### config.mk
export PLATFORM = asap7
export DESIGN_NAME = urv_divide
export DESIGN_NICKNAME = d
export VERILOG_FILES = /design/src/rtl/urv_divide_pkg.sv /design/src/rtl/urv_div_step.sv /design/src/rtl/urv_divide.sv
export SDC_FILE = /design/constraint.sdc
export NUM_CORES = 1
export LEC_CHECK = 0
export BUFFER_PORTS_ARGS = -buffer_cell BUFx3_ASAP7_75t_R
export CAP_MARGIN = 15
export CORE_MARGIN = 1.2
export CORE_UTILIZATION = 60
export CORNER = WC
export CTS_BUF_LIST = BUFx4_ASAP7_75t_R BUFx8_ASAP7_75t_R BUFx16f_ASAP7_75t_R
export DETAILED_ROUTE_END_ITERATION = 6
export GPL_ROUTABILITY_DRIVEN = 0
export PLACE_DENSITY_LB_ADDON = 0.3
export SETUP_SLACK_MARGIN = 50.0
export SLEW_MARGIN = 20
export SYNTH_ARGS = -nofsm -noshare
export SYNTH_HDL_FRONTEND = slang
export SYNTH_SLANG_ARGS = --single-unit
### constraint.sdc
# times in ps, capacitances in fF
create_clock -name clk_i -period 1060 [get_ports clk_i]
set_input_delay 212 -clock clk_i [delete_from_list [all_inputs] [get_ports clk_i]]
set_output_delay 212 -clock clk_i [all_outputs]
set_load 1 [all_outputs]
### src/rtl/urv_divide_pkg.sv
// Shared definitions for the RV32M iterative divider: funct3 codes, FSM states, helpers.
// The optional early-out path is enabled by defining URV_DIV_EARLY_OUT_EN.
package urv_divide_pkg;

    localparam int unsigned XLen = 32;

    localparam logic [2:0] FunDiv  = 3'b100;
    localparam logic [2:0] FunDivu = 3'b101;
    localparam logic [2:0] FunRem  = 3'b110;
    localparam logic [2:0] FunRemu = 3'b111;

    typedef enum logic [2:0] {
        StIdle   = 3'd0,
        StSetup  = 3'd1,
        StDivide = 3'd2,
        StFixup  = 3'd3,
        StDone   = 3'd4
    } div_state_e;

    function automatic logic fun_is_unsigned(input logic [2:0] fun);
        return (fun == FunDivu) || (fun == FunRemu);
    endfunction

    function automatic logic fun_is_rem(input logic [2:0] fun);
        return (fun == FunRem) || (fun == FunRemu);
    endfunction

    // Architectural results for divide-by-zero and signed overflow.
    function automatic logic [XLen-1:0] special_result(input logic            is_rem,
                                                       input logic            div_zero,
                                                       input logic [XLen-1:0] dividend);
        if (div_zero) begin
            return is_rem ? dividend : {XLen{1'b1}};
        end
        return is_rem ? {XLen{1'b0}} : {1'b1, {(XLen-1){1'b0}}};
    endfunction

endpackage

### src/rtl/urv_div_step.sv
// One restoring radix-2 division step: trial subtract of the divisor from the
// shifted partial remainder, producing the next remainder and the quotient bit.
module urv_div_step
    import urv_divide_pkg::*;
(
    input  logic [XLen-1:0] rem_i,
    input  logic            q_msb_i,
    input  logic [XLen-1:0] divisor_i,
    output logic [XLen-1:0] rem_o,
    output logic            q_bit_o
);

    logic [XLen:0] shifted;
    logic [XLen:0] diff;

    always_comb begin
        shifted = {rem_i, q_msb_i};
        diff    = shifted - {1'b0, divisor_i};
        q_bit_o = ~diff[XLen];
        // The remainder is always below the divisor, so it fits back into XLen bits.
        rem_o   = q_bit_o ? diff[XLen-1:0] : shifted[XLen-1:0];
    end

endmodule

### src/rtl/urv_divide.sv
// Iterative RV32M divider (DIV/DIVU/REM/REMU), fixed 35-cycle latency.
// Define URV_DIV_EARLY_OUT_EN to finish divide-by-zero and signed overflow straight from SETUP.
module urv_divide
    import urv_divide_pkg::*;
(
    input  logic            clk_i,
    input  logic            rst_i,
    input  logic            d_start_i,
    input  logic [XLen-1:0] d_rs1_i,
    input  logic [XLen-1:0] d_rs2_i,
    input  logic [2:0]      d_fun_i,
    input  logic            x_stall_i,
    input  logic            x_kill_i,
    output logic            busy_o,
    output logic            w_valid_o,
    output logic [XLen-1:0] w_rd_o
);

`ifdef URV_DIV_EARLY_OUT_EN
    localparam bit EarlyOutEn = 1'b1;
`else
    localparam bit EarlyOutEn = 1'b0;
`endif

    div_state_e      state_q, state_d;
    logic [XLen-1:0] a_q, a_d;
    logic [XLen-1:0] b_q, b_d;
    logic [2:0]      fun_q, fun_d;
    logic [XLen-1:0] quo_q, quo_d;
    logic [XLen-1:0] rem_q, rem_d;
    logic [XLen-1:0] dvs_q, dvs_d;
    logic [4:0]      cnt_q, cnt_d;
    logic            negq_q, negq_d;
    logic            negr_q, negr_d;
    logic            dz_q, dz_d;
    logic            ovf_q, ovf_d;
    logic [XLen-1:0] w_rd_q, w_rd_d;

    logic            is_signed, is_rem, a_neg, b_neg, div_zero, sgn_ovf;
    logic [XLen-1:0] a_abs, b_abs, step_rem, result;
    logic            step_bit;

    urv_div_step u_step (
        .rem_i     (rem_q),
        .q_msb_i   (quo_q[XLen-1]),
        .divisor_i (dvs_q),
        .rem_o     (step_rem),
        .q_bit_o   (step_bit)
    );

    always_comb begin
        is_signed = ~fun_is_unsigned(fun_q);
        is_rem    = fun_is_rem(fun_q);
        a_neg     = is_signed & a_q[XLen-1];
        b_neg     = is_signed & b_q[XLen-1];
        a_abs     = a_neg ? -a_q : a_q;
        b_abs     = b_neg ? -b_q : b_q;
        div_zero  = (b_q == '0);
        sgn_ovf   = is_signed && (a_q == {1'b1, {(XLen-1){1'b0}}}) && (b_q == '1);
    end

    always_comb begin
        state_d = state_q;
        a_d     = a_q;
        b_d     = b_q;
        fun_d   = fun_q;
        quo_d   = quo_q;
        rem_d   = rem_q;
        dvs_d   = dvs_q;
        cnt_d   = cnt_q;
        negq_d  = negq_q;
        negr_d  = negr_q;
        dz_d    = dz_q;
        ovf_d   = ovf_q;
        w_rd_d  = w_rd_q;
        result  = '0;

        unique case (state_q)
            StIdle: begin
                if (d_start_i) begin
                    a_d     = d_rs1_i;
                    b_d     = d_rs2_i;
                    fun_d   = d_fun_i;
                    state_d = StSetup;
                end
            end
            StSetup: begin
                quo_d   = a_abs;
                dvs_d   = b_abs;
                rem_d   = '0;
                cnt_d   = 5'd31;
                negq_d  = a_neg ^ b_neg;
                negr_d  = a_neg;
                dz_d    = div_zero;
                ovf_d   = sgn_ovf;
                state_d = StDivide;
                if (EarlyOutEn && (div_zero || sgn_ovf)) begin
                    w_rd_d  = special_result(is_rem, div_zero, a_q);
                    state_d = StDone;
                end
            end
            StDivide: begin
                rem_d = step_rem;
                quo_d = {quo_q[XLen-2:0], step_bit};
                if (cnt_q == 5'd0) begin
                    state_d = StFixup;
                end else begin
                    cnt_d = cnt_q - 5'd1;
                end
            end
            StFixup: begin
                if (is_rem) begin
                    result = negr_q ? -rem_q : rem_q;
                end else begin
                    result = negq_q ? -quo_q : quo_q;
                end
                // Unreachable with early-out, where SETUP already resolved these cases.
                if (dz_q || ovf_q) begin
                    result = special_result(is_rem, dz_q, a_q);
                end
                w_rd_d  = result;
                state_d = StDone;
            end
            StDone: begin
                if (!x_stall_i) begin
                    state_d = StIdle;
                end
            end
            default: state_d = StIdle;
        endcase

        // A flush drops any in-flight or same-cycle operation and leaves the last result intact.
        if (x_kill_i) begin
            state_d = StIdle;
            w_rd_d  = w_rd_q;
        end
    end

    always_ff @(posedge clk_i) begin
        if (rst_i) begin
            state_q <= StIdle;
            a_q     <= '0;
            b_q     <= '0;
            fun_q   <= '0;
            quo_q   <= '0;
            rem_q   <= '0;
            dvs_q   <= '0;
            cnt_q   <= '0;
            negq_q  <= 1'b0;
            negr_q  <= 1'b0;
            dz_q    <= 1'b0;
            ovf_q   <= 1'b0;
            w_rd_q  <= '0;
        end else begin
            state_q <= state_d;
            a_q     <= a_d;
            b_q     <= b_d;
            fun_q   <= fun_d;
            quo_q   <= quo_d;
            rem_q   <= rem_d;
            dvs_q   <= dvs_d;
            cnt_q   <= cnt_d;
            negq_q  <= negq_d;
            negr_q  <= negr_d;
            dz_q    <= dz_d;
            ovf_q   <= ovf_d;
            w_rd_q  <= w_rd_d;
        end
    end

    assign busy_o    = (state_q != StIdle);
    assign w_valid_o = (state_q == StDone);
    assign w_rd_o    = w_rd_q;

endmodule

**Word-level counts from Yosys, hierarchy flattened**

Cells that the tools add are included.

- Register bits: 207
- Input port bits: 72
- Output and inout port bits: 34
- Word-level logic and storage cells: 75

- Add/sub/neg operators: 6
- Equality and inequality tests: 13
- Mux-type cells: 22
- Bitwise operators: 6
- Reduce and logical (&&, ||, !) cells: 15

Operators with widths:

| cell | count |
|---|---|
| 32-bit 2-to-1 mux | 11 |
| 32-bit negation | 4 |
| 32-bit case mux with 2 select lines | 2 |
| 32-bit equality test, second input constant | 2 |
| 33-bit by 32-bit subtractor with 33-bit output | 1 |
| 32-bit logical NOT | 1 |
| 3-bit case mux with 5 select lines | 1 |
| 3-bit equality test, second input constant | 4 |
| 5-bit case mux with 2 select lines | 1 |
| 3-bit 2-to-1 mux | 3 |
| 2-bit inequality test, second input constant | 4 |
| 3-bit by 2-bit equality test with 1-bit output, second input constant | 2 |
| 2-bit AND reduction | 3 |
| 5-bit logical NOT | 1 |
| 5-bit 2-to-1 mux | 1 |
| 5-bit by 1-bit subtractor with 5-bit output, second input constant | 1 |
| 3-bit by 1-bit equality test with 1-bit output, second input constant | 1 |
| 3-bit logical NOT | 1 |
| 1-bit logical OR | 3 |
| 1-bit 2-to-1 mux | 3 |
| 1-bit NOT | 3 |
| 3-bit AND reduction | 1 |
| 3-bit nonzero test | 1 |
| 1-bit bitwise AND | 2 |
| other kinds (4) | 5 |

**Logic depth before layout (Yosys ltp)**

Gate-level depths: netlist of the first run.

- Word-level depth: 6
- Gate-level depth with buffers: 16
- Mapped depth without buffers: 13

**By module**

Synthesis of the first run repeated with hierarchy kept, for this count alone.

- Cell total of the unflattened synthesis: 2022
- Area, all modules: 244.259 sq um

By module, submodules not included:

| module | times used | cells each | area an instance (sq um) | seq. area each (sq um) |
|---|---|---|---|---|
| urv_divide | 1 | 1572 | 194.497 | 60.361 |
| urv_div_step | 1 | 450 | 49.762 | 0.000 |

**Worst setup path before layout of the first run**

Ideal clock, no wire load.

- Path kind: register to register
- Start point: reg rem_q[0]
- End point: reg rem_q[21]
- Setup time: 27.3 ps
- Arrival time: 676.1 ps
- Data required time: 1032.7 ps
- Path slack: 356.6 ps
- Stages on the path, launching flop included: 17
- Path buffers: 4
- Period minus slack after synthesis: 703.4 ps
- Cell sequence: DFFHQNx1 BUFx2 INVx1 FAx1 INVx1 MAJx2 AOI211x1 NOR2x1 AO21x1 AND3x1 OA21x2 NOR2x2 BUFx6f BUFx12f OAI21x1 AO32x1 BUFx3

- Cells in the longest elaborated chain, start to end: 3

RTL lines:

| item | RTL line | RTL |
|---|---|---|
| start, declared | urv_divide.sv:30 | `logic [XLen-1:0] rem_q, rem_d;` |
| start signal, assigned | urv_divide.sv:160 | `rem_q <= rem_d;` |
| 33-bit by 32-bit subtractor with 33-bit output | urv_div_step.sv:18 | `diff = shifted - {1'b0, divisor_i};` |
| 32-bit 2-to-1 mux | urv_div_step.sv:21 | `rem_o = q_bit_o ? diff[XLen-1:0] : shifted[XLen-1:0];` |
| 32-bit case mux with 2 select lines | urv_divide.sv:78 | `unique case (state_q)` |

No other way between the ends.
A chain may end at the register's enable or synchronous reset.

**Worst setup path after layout of the first run**

- Start point: reg rem_q[0]
- End point: reg rem_q[10]

The elaborated chain is that of the path after synthesis.

==> flow_summary.ini, run 1 <==
[outcome]
status = finished clean

[cells_and_area]
final_common_cell = DFFHQNx1
antennaDiodeCount = 0
drive_above_1_share_pct = 42.2
final_cell_mix = DFFHQNx1 (206), AO21x1 (181), OA211x2 (143), XNOR2x2 (116), NAND2x1 (115)
fin_cells = 1846
fill_cells = 1887
syn2layout_area_growth_pct = 1.37
nets = 1761

[worst_setup_path]
path_delay_family = simple AND/OR/NAND/NOR gates
r2r_slack_ps = 190
crit_top_cell = INVx1
r2r-start = rem_q[0]$_SDFFE_PP0P_
r2r_end = rem_q[10]$_SDFFE_PP0P_
crit_fanout = 31
critPathCaptureType = flip-flop
crit_start = rem_q[0]$_SDFFE_PP0P_
criticalPathCategory = reg2reg
start_kind = flip-flop
cp_slowest_cell = DFFHQNx1
slowest_delay_ps = 117
worstPathRequired_ps = 1181
path_depth = 13
path_cells = INVx1, FAx1, INVx1, MAJx2, AOI211x1, NOR2x1, AO21x1, AND3x1, OA21x2, NOR2x2, BUFx5, OR3x1, AO32x1
reg2regPathDepth = 13
path_buf_inv = 3
critPathCapture = rem_q[10]$_SDFFE_PP0P_
arrival_ps = 991

[power]
intPower_uw = 367
total_power_uw = 515
power.share.clock_pct = 31.6
seqPwrFrac_pct = 41.2
p_sw_uw = 145
p_leak_uw = 3.18
irDropWorstVdd_mv = 0.841
swShare_pct = 28.2
pwr-share-comb_pct = 27.2
p_per_area_nw_per_um2 = 2290

[timing]
slew_viol_final = 0
rsz0062_at_grt = false
setup_viol = 0
whs_ps = 86.2
min_period_over_period_pct = 82.0
clock_skew_ps = 11.6
tightest_slew_ps = 247
fin_crit_ps = 870
tns_ps = 0
setup_slack_ps = 190
max_freq_mhz = 1150
hold_viol_final = 0
maxSlewHeadroom_pct = 22.8

[die]
io_pins = 106
core_area_um2 = 362
rows = 70
dieArea_um2 = 469
fp.dieW_um = 21.7
start_util_pct = 61.4
die_y_um = 21.7

[synth]
yosysWarnings = 1
netlist_top_cells_area = DFFHQNx1 (27%), XNOR2x2 (8.4%), OA211x2 (7.5%)
ys_ff_latch = 207
netlist_instances = 1785
yosysTopAreaCell = DFFHQNx1
syn_nets = 1858
avgSynthCellArea_um2 = 0.125
synth_top_area_share_pct = 27.1
synth_cell_types = 45
ys_async_sr_fraction_pct = 0
synth_flop_cell = DFFHQNx1
syn-cell-area_um2 = 222
ys_seq_area_share_pct = 27.1

[detailed_routing]
first_iter_violations = 331
drt-pass1-iter-count = 4
ant_nets = 0
num_vias = 15700
wl_per_cell_um = 2.60
via_per_inst = 8.53
drc_errors = 0
wl_um = 4800

[global_routing]
grt_max_degree = 85
grt.total_usage_pct = 12.0
grt_overflow = 0
grt_pass1_wl_um = 7340
grt_pass1_vias = 13800

[clock_tree]
cts_resized = 0
cts_setup_buffers = 0
cts_hold_buffers = 0
cts_made_buffers = 27
cts_max_level = 1
clock-sinks = 207
clk_pin_slew_worst_paths_ps = 24
cts-root-buf = BUFx4
cts_buffer_depth = 3
cts_tree = built
clk_latency_ps = 149

[job]
max-cap-violations = 0

[placement]
port_buffers = 105
dp_hpwl_um = 3570
place_ws_ps = 208
place.detailed.instances = 1795

[worst_hold_path]
hold_class = reg2reg
-- state kept, by name, summed over array words and instances (netlist names) --
| name | count |
|---|---|
| state_q | 3 |
| negr_q | 1 |
| cnt_q | 5 |
| w_rd_o | 32 |
| fun_q | 3 |
| ovf_q | 1 |
| quo_q | 32 |
| dz_q | 1 |
| dvs_q | 32 |
| b_q | 32 |
| rem_q | 32 |
| a_q | 32 |
| negq_q | 1 |
-- metrics by stage --
step | util [%] | instance area [um2]
floorplan | - | 222
finish | 62.2 | 225
global placement | 60.0 | 218
CTS | 62.1 | 225
global route | 62.2 | 225
detailed placement | 60.1 | 218
-- power by group through the flow --
stage	Clock, uW	Combinational (uW)	Sequential (uW)
floorplan	0	136	212
global placement	0	137	218
detailed placement	0	138	218
CTS	164	139	212
global route	171	146	213
finish	163	140	212
-- cells by family (layout without fill, tap and decap cells) --
kind of cell | after synthesis | count (layout) | synth area share [%]
xor gates and xnor gates | 171 | 171 | 12.3
AOI/OAI and AO/OA | 579 | 579 | 29.6
DFF | 207 | 207 | 27.1
buffers and inverters | 340 | 261 | 10.5
and+or+nand+nor | 469 | 469 | 19.2
adders and majority gates | 19 | 19 | 1.15
-- final cells by class --
| type | count | area (um2) | area share, % |
|---|---|---|---|
| Clock inverter | 7 | 0.423 | 0.188 |
| Multi-Input combinational cell | 1238 | 139 | 61.5 |
| Clock buffer | 40 | 6.63 | 2.94 |
| Sequential cell | 207 | 60.4 | 26.8 |
| Tap cell | 140 | 4.08 | 1.81 |
| Timing Repair Buffer | 126 | 11.4 | 5.04 |
| Inverter | 88 | 3.95 | 1.75 |
-- synthesized netlist by cell type, drive strengths merged, types with 12 or more instances --
master,instances
AO32,31
AOI21,19
NOR2,36
AO21,181
OA21,54
AND3,74
OR3,52
AOI211,34
XNOR2,118
AO221,13
OA211,143
DFFHQN,207
OAI21,44
XOR2,53
OA22,12
INV,88
AND2,106
OR2,30
NAND2,115
BUF,252
OAI22,30
AND4,28
MAJ,18
-- worst min path at each step --
stage	endpoint	from	cells after the start	slack (ps)
after detailed placement	w_rd_o[0]$_SDFFE_PP0P_	w_rd_o[0]$_SDFFE_PP0P_	1	86
after floorplan	w_rd_o[0]$_SDFFE_PP0P_	w_rd_o[0]$_SDFFE_PP0P_	1	82
after CTS	w_rd_o[0]$_SDFFE_PP0P_	w_rd_o[0]$_SDFFE_PP0P_	1	87
after global routing	w_rd_o[13]$_SDFFE_PP0P_	w_rd_o[13]$_SDFFE_PP0P_	1	90
after global placement	w_rd_o[22]$_SDFFE_PP0P_	w_rd_o[22]$_SDFFE_PP0P_	1	86
final	w_rd_o[0]$_SDFFE_PP0P_	w_rd_o[0]$_SDFFE_PP0P_	1	86
-- worst register-to-register path: cells and delay by family, from the launching register on --
family	cells	stage delay, ps
compound gates	4	193
fa+ha+maj	2	109
buf+inv	3	185
flops	1	117
simple gates	4	239
-- per-layer routing --
layer / up-vias / global-route usage [%] / wire length, um
M1: 6002 / - / -
M4: 89 / 3.80 / 586
M3: 1043 / 22.9 / 2200
M5: 3 / 1.84 / 92
M6: 2 / 0 / 1
M7: - / 0 / 2
M2: 8604 / 30.0 / 1920
Power figures use the tool's default switching activity.
==> run 2: changes to the inputs <==
--- a/config.mk
+++ b/config.mk
@@ -5,10 +5,11 @@
 export SDC_FILE = /design/constraint.sdc
 export NUM_CORES = 1
 export LEC_CHECK = 0
+export ABC_AREA = 1
 export BUFFER_PORTS_ARGS = -buffer_cell BUFx3_ASAP7_75t_R
 export CAP_MARGIN = 15
 export CORE_MARGIN = 1.2
-export CORE_UTILIZATION = 60
+export CORE_UTILIZATION = 57
 export CORNER = WC
 export CTS_BUF_LIST = BUFx4_ASAP7_75t_R BUFx8_ASAP7_75t_R BUFx16f_ASAP7_75t_R
 export DETAILED_ROUTE_END_ITERATION = 6
==> constraint.sdc (replaced) <==
# times in ps, capacitances in fF
create_clock -name clk_i -period 760 [get_ports clk_i]
set_input_delay 152 -clock clk_i [delete_from_list [all_inputs] [get_ports clk_i]]
set_output_delay 152 -clock clk_i [all_outputs]
set_load 1 [all_outputs]
==> run 2 against run 1 <==
Compared with the run above: via count up 20%; highest routed layer is now M5; sequential share of layout area down 4.1 points; cell count up 30%; worst setup slack worse by 100 ps; clock power up 40%; flip-flop and latch count unchanged; design area up 18%; routed wire length up 24%; global-route usage up 0.55 points; area after synthesis up 16%; clock skew up 1.6 ps; sequential power up 38%.
==> flow_summary.ini, run 2 <==
[synth]
yosysMostFrequentCell = NAND2x1
netlist_top_cells_count = NAND2x1 (277), AOI21x1 (274), INVx1 (228)
netlist_top_cells_area = DFFHQNx1 (23%), AOI21x1 (12%), NAND2x1 (9.4%)
ys_async_sr_fraction_pct = 0
syn-cell-area_um2 = 257
netlist_instances = 2238
yosysTopAreaCell = DFFHQNx1
synth_top_area_share_pct = 23.5
syn_nets = 2311
yosysWarnings = 1
avgSynthCellArea_um2 = 0.115
ys_ff_latch = 207
synth_flop_cell = DFFHQNx1
ys_seq_area_share_pct = 23.5
synth_cell_types = 38

[power]
power.share.clock_pct = 29.6
seqPwrFrac_pct = 38.0
p_leak_uw = 3.60
total_power_uw = 771
p_sw_uw = 259
p_per_area_nw_per_um2 = 2900
swShare_pct = 33.6
intPower_uw = 508
irDropWorstVdd_mv = 1.28
pwr-share-comb_pct = 32.4

[worst_setup_path]
start_kind = flip-flop
worstPathRequired_ps = 878
path_cells = INVx1, NAND2x1, FAx1, INVx1, OAI21x1, AOI21x1, NAND2x1, AOI21x1, OAI21x1, NAND3x1, AOI21x1, OAI21x1, AOI21x1
slowest_delay_ps = 111
critPathCapture = rem_q[26]$_SDFFE_PP0P_
criticalPathCategory = reg2reg
reg2regPathDepth = 13
r2r_end = rem_q[26]$_SDFFE_PP0P_
critPathCaptureType = flip-flop
crit_fanout = 10
cp_slowest_cell = AOI21x1
r2r_slack_ps = 89
crit_start = dvs_q[0]$_SDFFE_PP0P_
r2r-start = dvs_q[0]$_SDFFE_PP0P_
crit_top_cell = AOI21x1
arrival_ps = 789

[die]
fp.dieW_um = 23.6
rows = 78
io_pins = 106
die_y_um = 23.6
dieArea_um2 = 559
start_util_pct = 57.7
core_area_um2 = 446

[outcome]
status = finished clean

[clock_tree]
clk_pin_slew_worst_paths_ps = 24
clock-sinks = 207
cts_max_level = 1
cts_made_buffers = 28
clk_latency_ps = 153
cts_tree = built
cts_buffer_depth = 3
cts-root-buf = BUFx4

[detailed_routing]
wl_m2_um = 2250
dr_wl_m3_um = 2900
wl_m4_um = 662
wl_per_cell_um = 2.49
drt-pass1-iter-count = 4
via_per_inst = 7.93
top_layer_used = M5
wl_um = 5960
num_vias = 19000
ant_nets = 0
drc_errors = 0
first_iter_violations = 340

[global_routing]
grt_max_degree = 67
grt.total_usage_pct = 12.6
grt_pass1_vias = 17300
grt_pass1_wl_um = 9150
grt_overflow = 0

[timing]
whs_ps = 43.8
slew_viol_final = 0
clock_skew_ps = 13.2
setup_viol = 0
tightest_slew_ps = 262
maxSlewHeadroom_pct = 18.0
min_period_over_period_pct = 88.3
tns_ps = 0
rsz0062_at_grt = false
hold_viol_final = 0
max_freq_mhz = 1490
fin_crit_ps = 671

[cells_and_area]
syn2layout_area_growth_pct = 3.41
final_common_cell = NAND2x1
final_cell_mix = NAND2x1 (277), AOI21x1 (274), INVx1 (225), DFFHQNx1 (204), OAI21x1 (149)
drive_above_1_share_pct = 26.5
antennaDiodeCount = 0
fill_cells = 2409
nets = 2291

[worst_hold_path]
hold_class = in2reg

[placement]
port_buffers = 105
dp_hpwl_um = 4580

[job]
max-cap-violations = 0
[run 2: cell count changes after synthesis, moves of 27 or more]
cell	previous run	this run
AO21x1	181	141
AO32x1	31	0
AOI211x1	34	5
AOI21x1	19	274
BUFx2	218	186
INVx1	83	228
NAND2x1	115	277
NOR2x1	35	148
OA211x2	143	69
OA21x2	54	97
OAI21x1	44	149
OAI22x1	30	3
OR2x2	30	3
XNOR2x2	116	35
[run 2: worst min path at each step]
stage | start | end | cells after the start
detailed placement | w_rd_o[6]$_SDFFE_PP0P_ | w_rd_o[6]$_SDFFE_PP0P_ | 1
floorplan | w_rd_o[0]$_SDFFE_PP0P_ | w_rd_o[0]$_SDFFE_PP0P_ | 1
global route | d_rs2_i[10] | b_q[10]$_SDFFE_PP0P_ | 2
global placement | dvs_q[0]$_SDFFE_PP0P_ | dvs_q[0]$_SDFFE_PP0P_ | 1
CTS | x_kill_i | state_q[2]$_SDFFE_PP0P_ | 3
finish | x_kill_i | state_q[2]$_SDFFE_PP0P_ | 3
[run 2: what timing repair did]
item | 4_1_cts | 5_1_grt
endpoints found under the setup margin | 0 | 13
setup buffers | 0 | 10
resized for setup | 0 | 2
hold buffers | 0 | 0
hold endpoints to repair | 0 | 0
[run 2: power by group through the flow]
| stage | registers [uW] | logic (uW) | clock network [uW] |
|---|---|---|---|
| 6_report | 293 | 250 | 228 |
| 4_1_cts | 293 | 246 | 229 |
| 5_1_grt | 294 | 260 | 239 |
| 3_5_place_dp | 301 | 246 | 0 |
| 3_3_place_gp | 301 | 243 | 0 |
| 2_1_floorplan | 295 | 227 | 0 |
[run 2: final cells by class]
cell class | count | area, um2 | share of cell area (%)
Clock buffer | 42 | 6.69 | 2.52
Multi-Input combinational cell | 1595 | 170 | 64.0
Inverter | 232 | 10.3 | 3.87
Timing Repair Buffer | 154 | 13.4 | 5.03
Tap cell | 156 | 4.55 | 1.71
Sequential cell | 207 | 60.4 | 22.7
Clock inverter | 5 | 0.321 | 0.121
[run 2: critical path, delay by kind of cell, from the launching register on]
kind	cells	cell delay [ps]
simple gates	3	95
compound gates	7	301
buf+inv	2	87
flops	1	95
fa+ha+maj	1	53
[run 2: metal layers]
layer / track usage, % / vias up
M7: 0 / -
M6: 0 / 0
M5: 2.14 / 0
M4: 2.90 / 124
M3: 25.5 / 1193
M2: 30.4 / 10300
M1: - / 7353
[run 2: through the flow]
| stage | setup slack, ps | utilization, % | cell area (um2) | std cells |
|---|---|---|---|---|
| 3_5_place_dp | 67.2 | 57.9 | 258 | 2334 |
| 2_1_floorplan | 147 | - | 257 | 2238 |
| 6_report | 88.9 | 59.7 | 266 | 2391 |
| 5_1_grt | 68.2 | 59.7 | 266 | 2391 |
| 4_1_cts | 54.5 | 59.5 | 265 | 2381 |
| 3_3_place_gp | 86.4 | 57.9 | 258 | 2334 |
[run 2: logic make-up after synthesis]
family,Yosys count,synth area share (%)
adders and majority gates,1,0.0794
AOI/OAI and AO/OA,774,33.5
DFF,207,23.5
xor gates and xnor gates,106,6.61
and+or+nand+nor,714,26.0
buffers and inverters,436,10.3
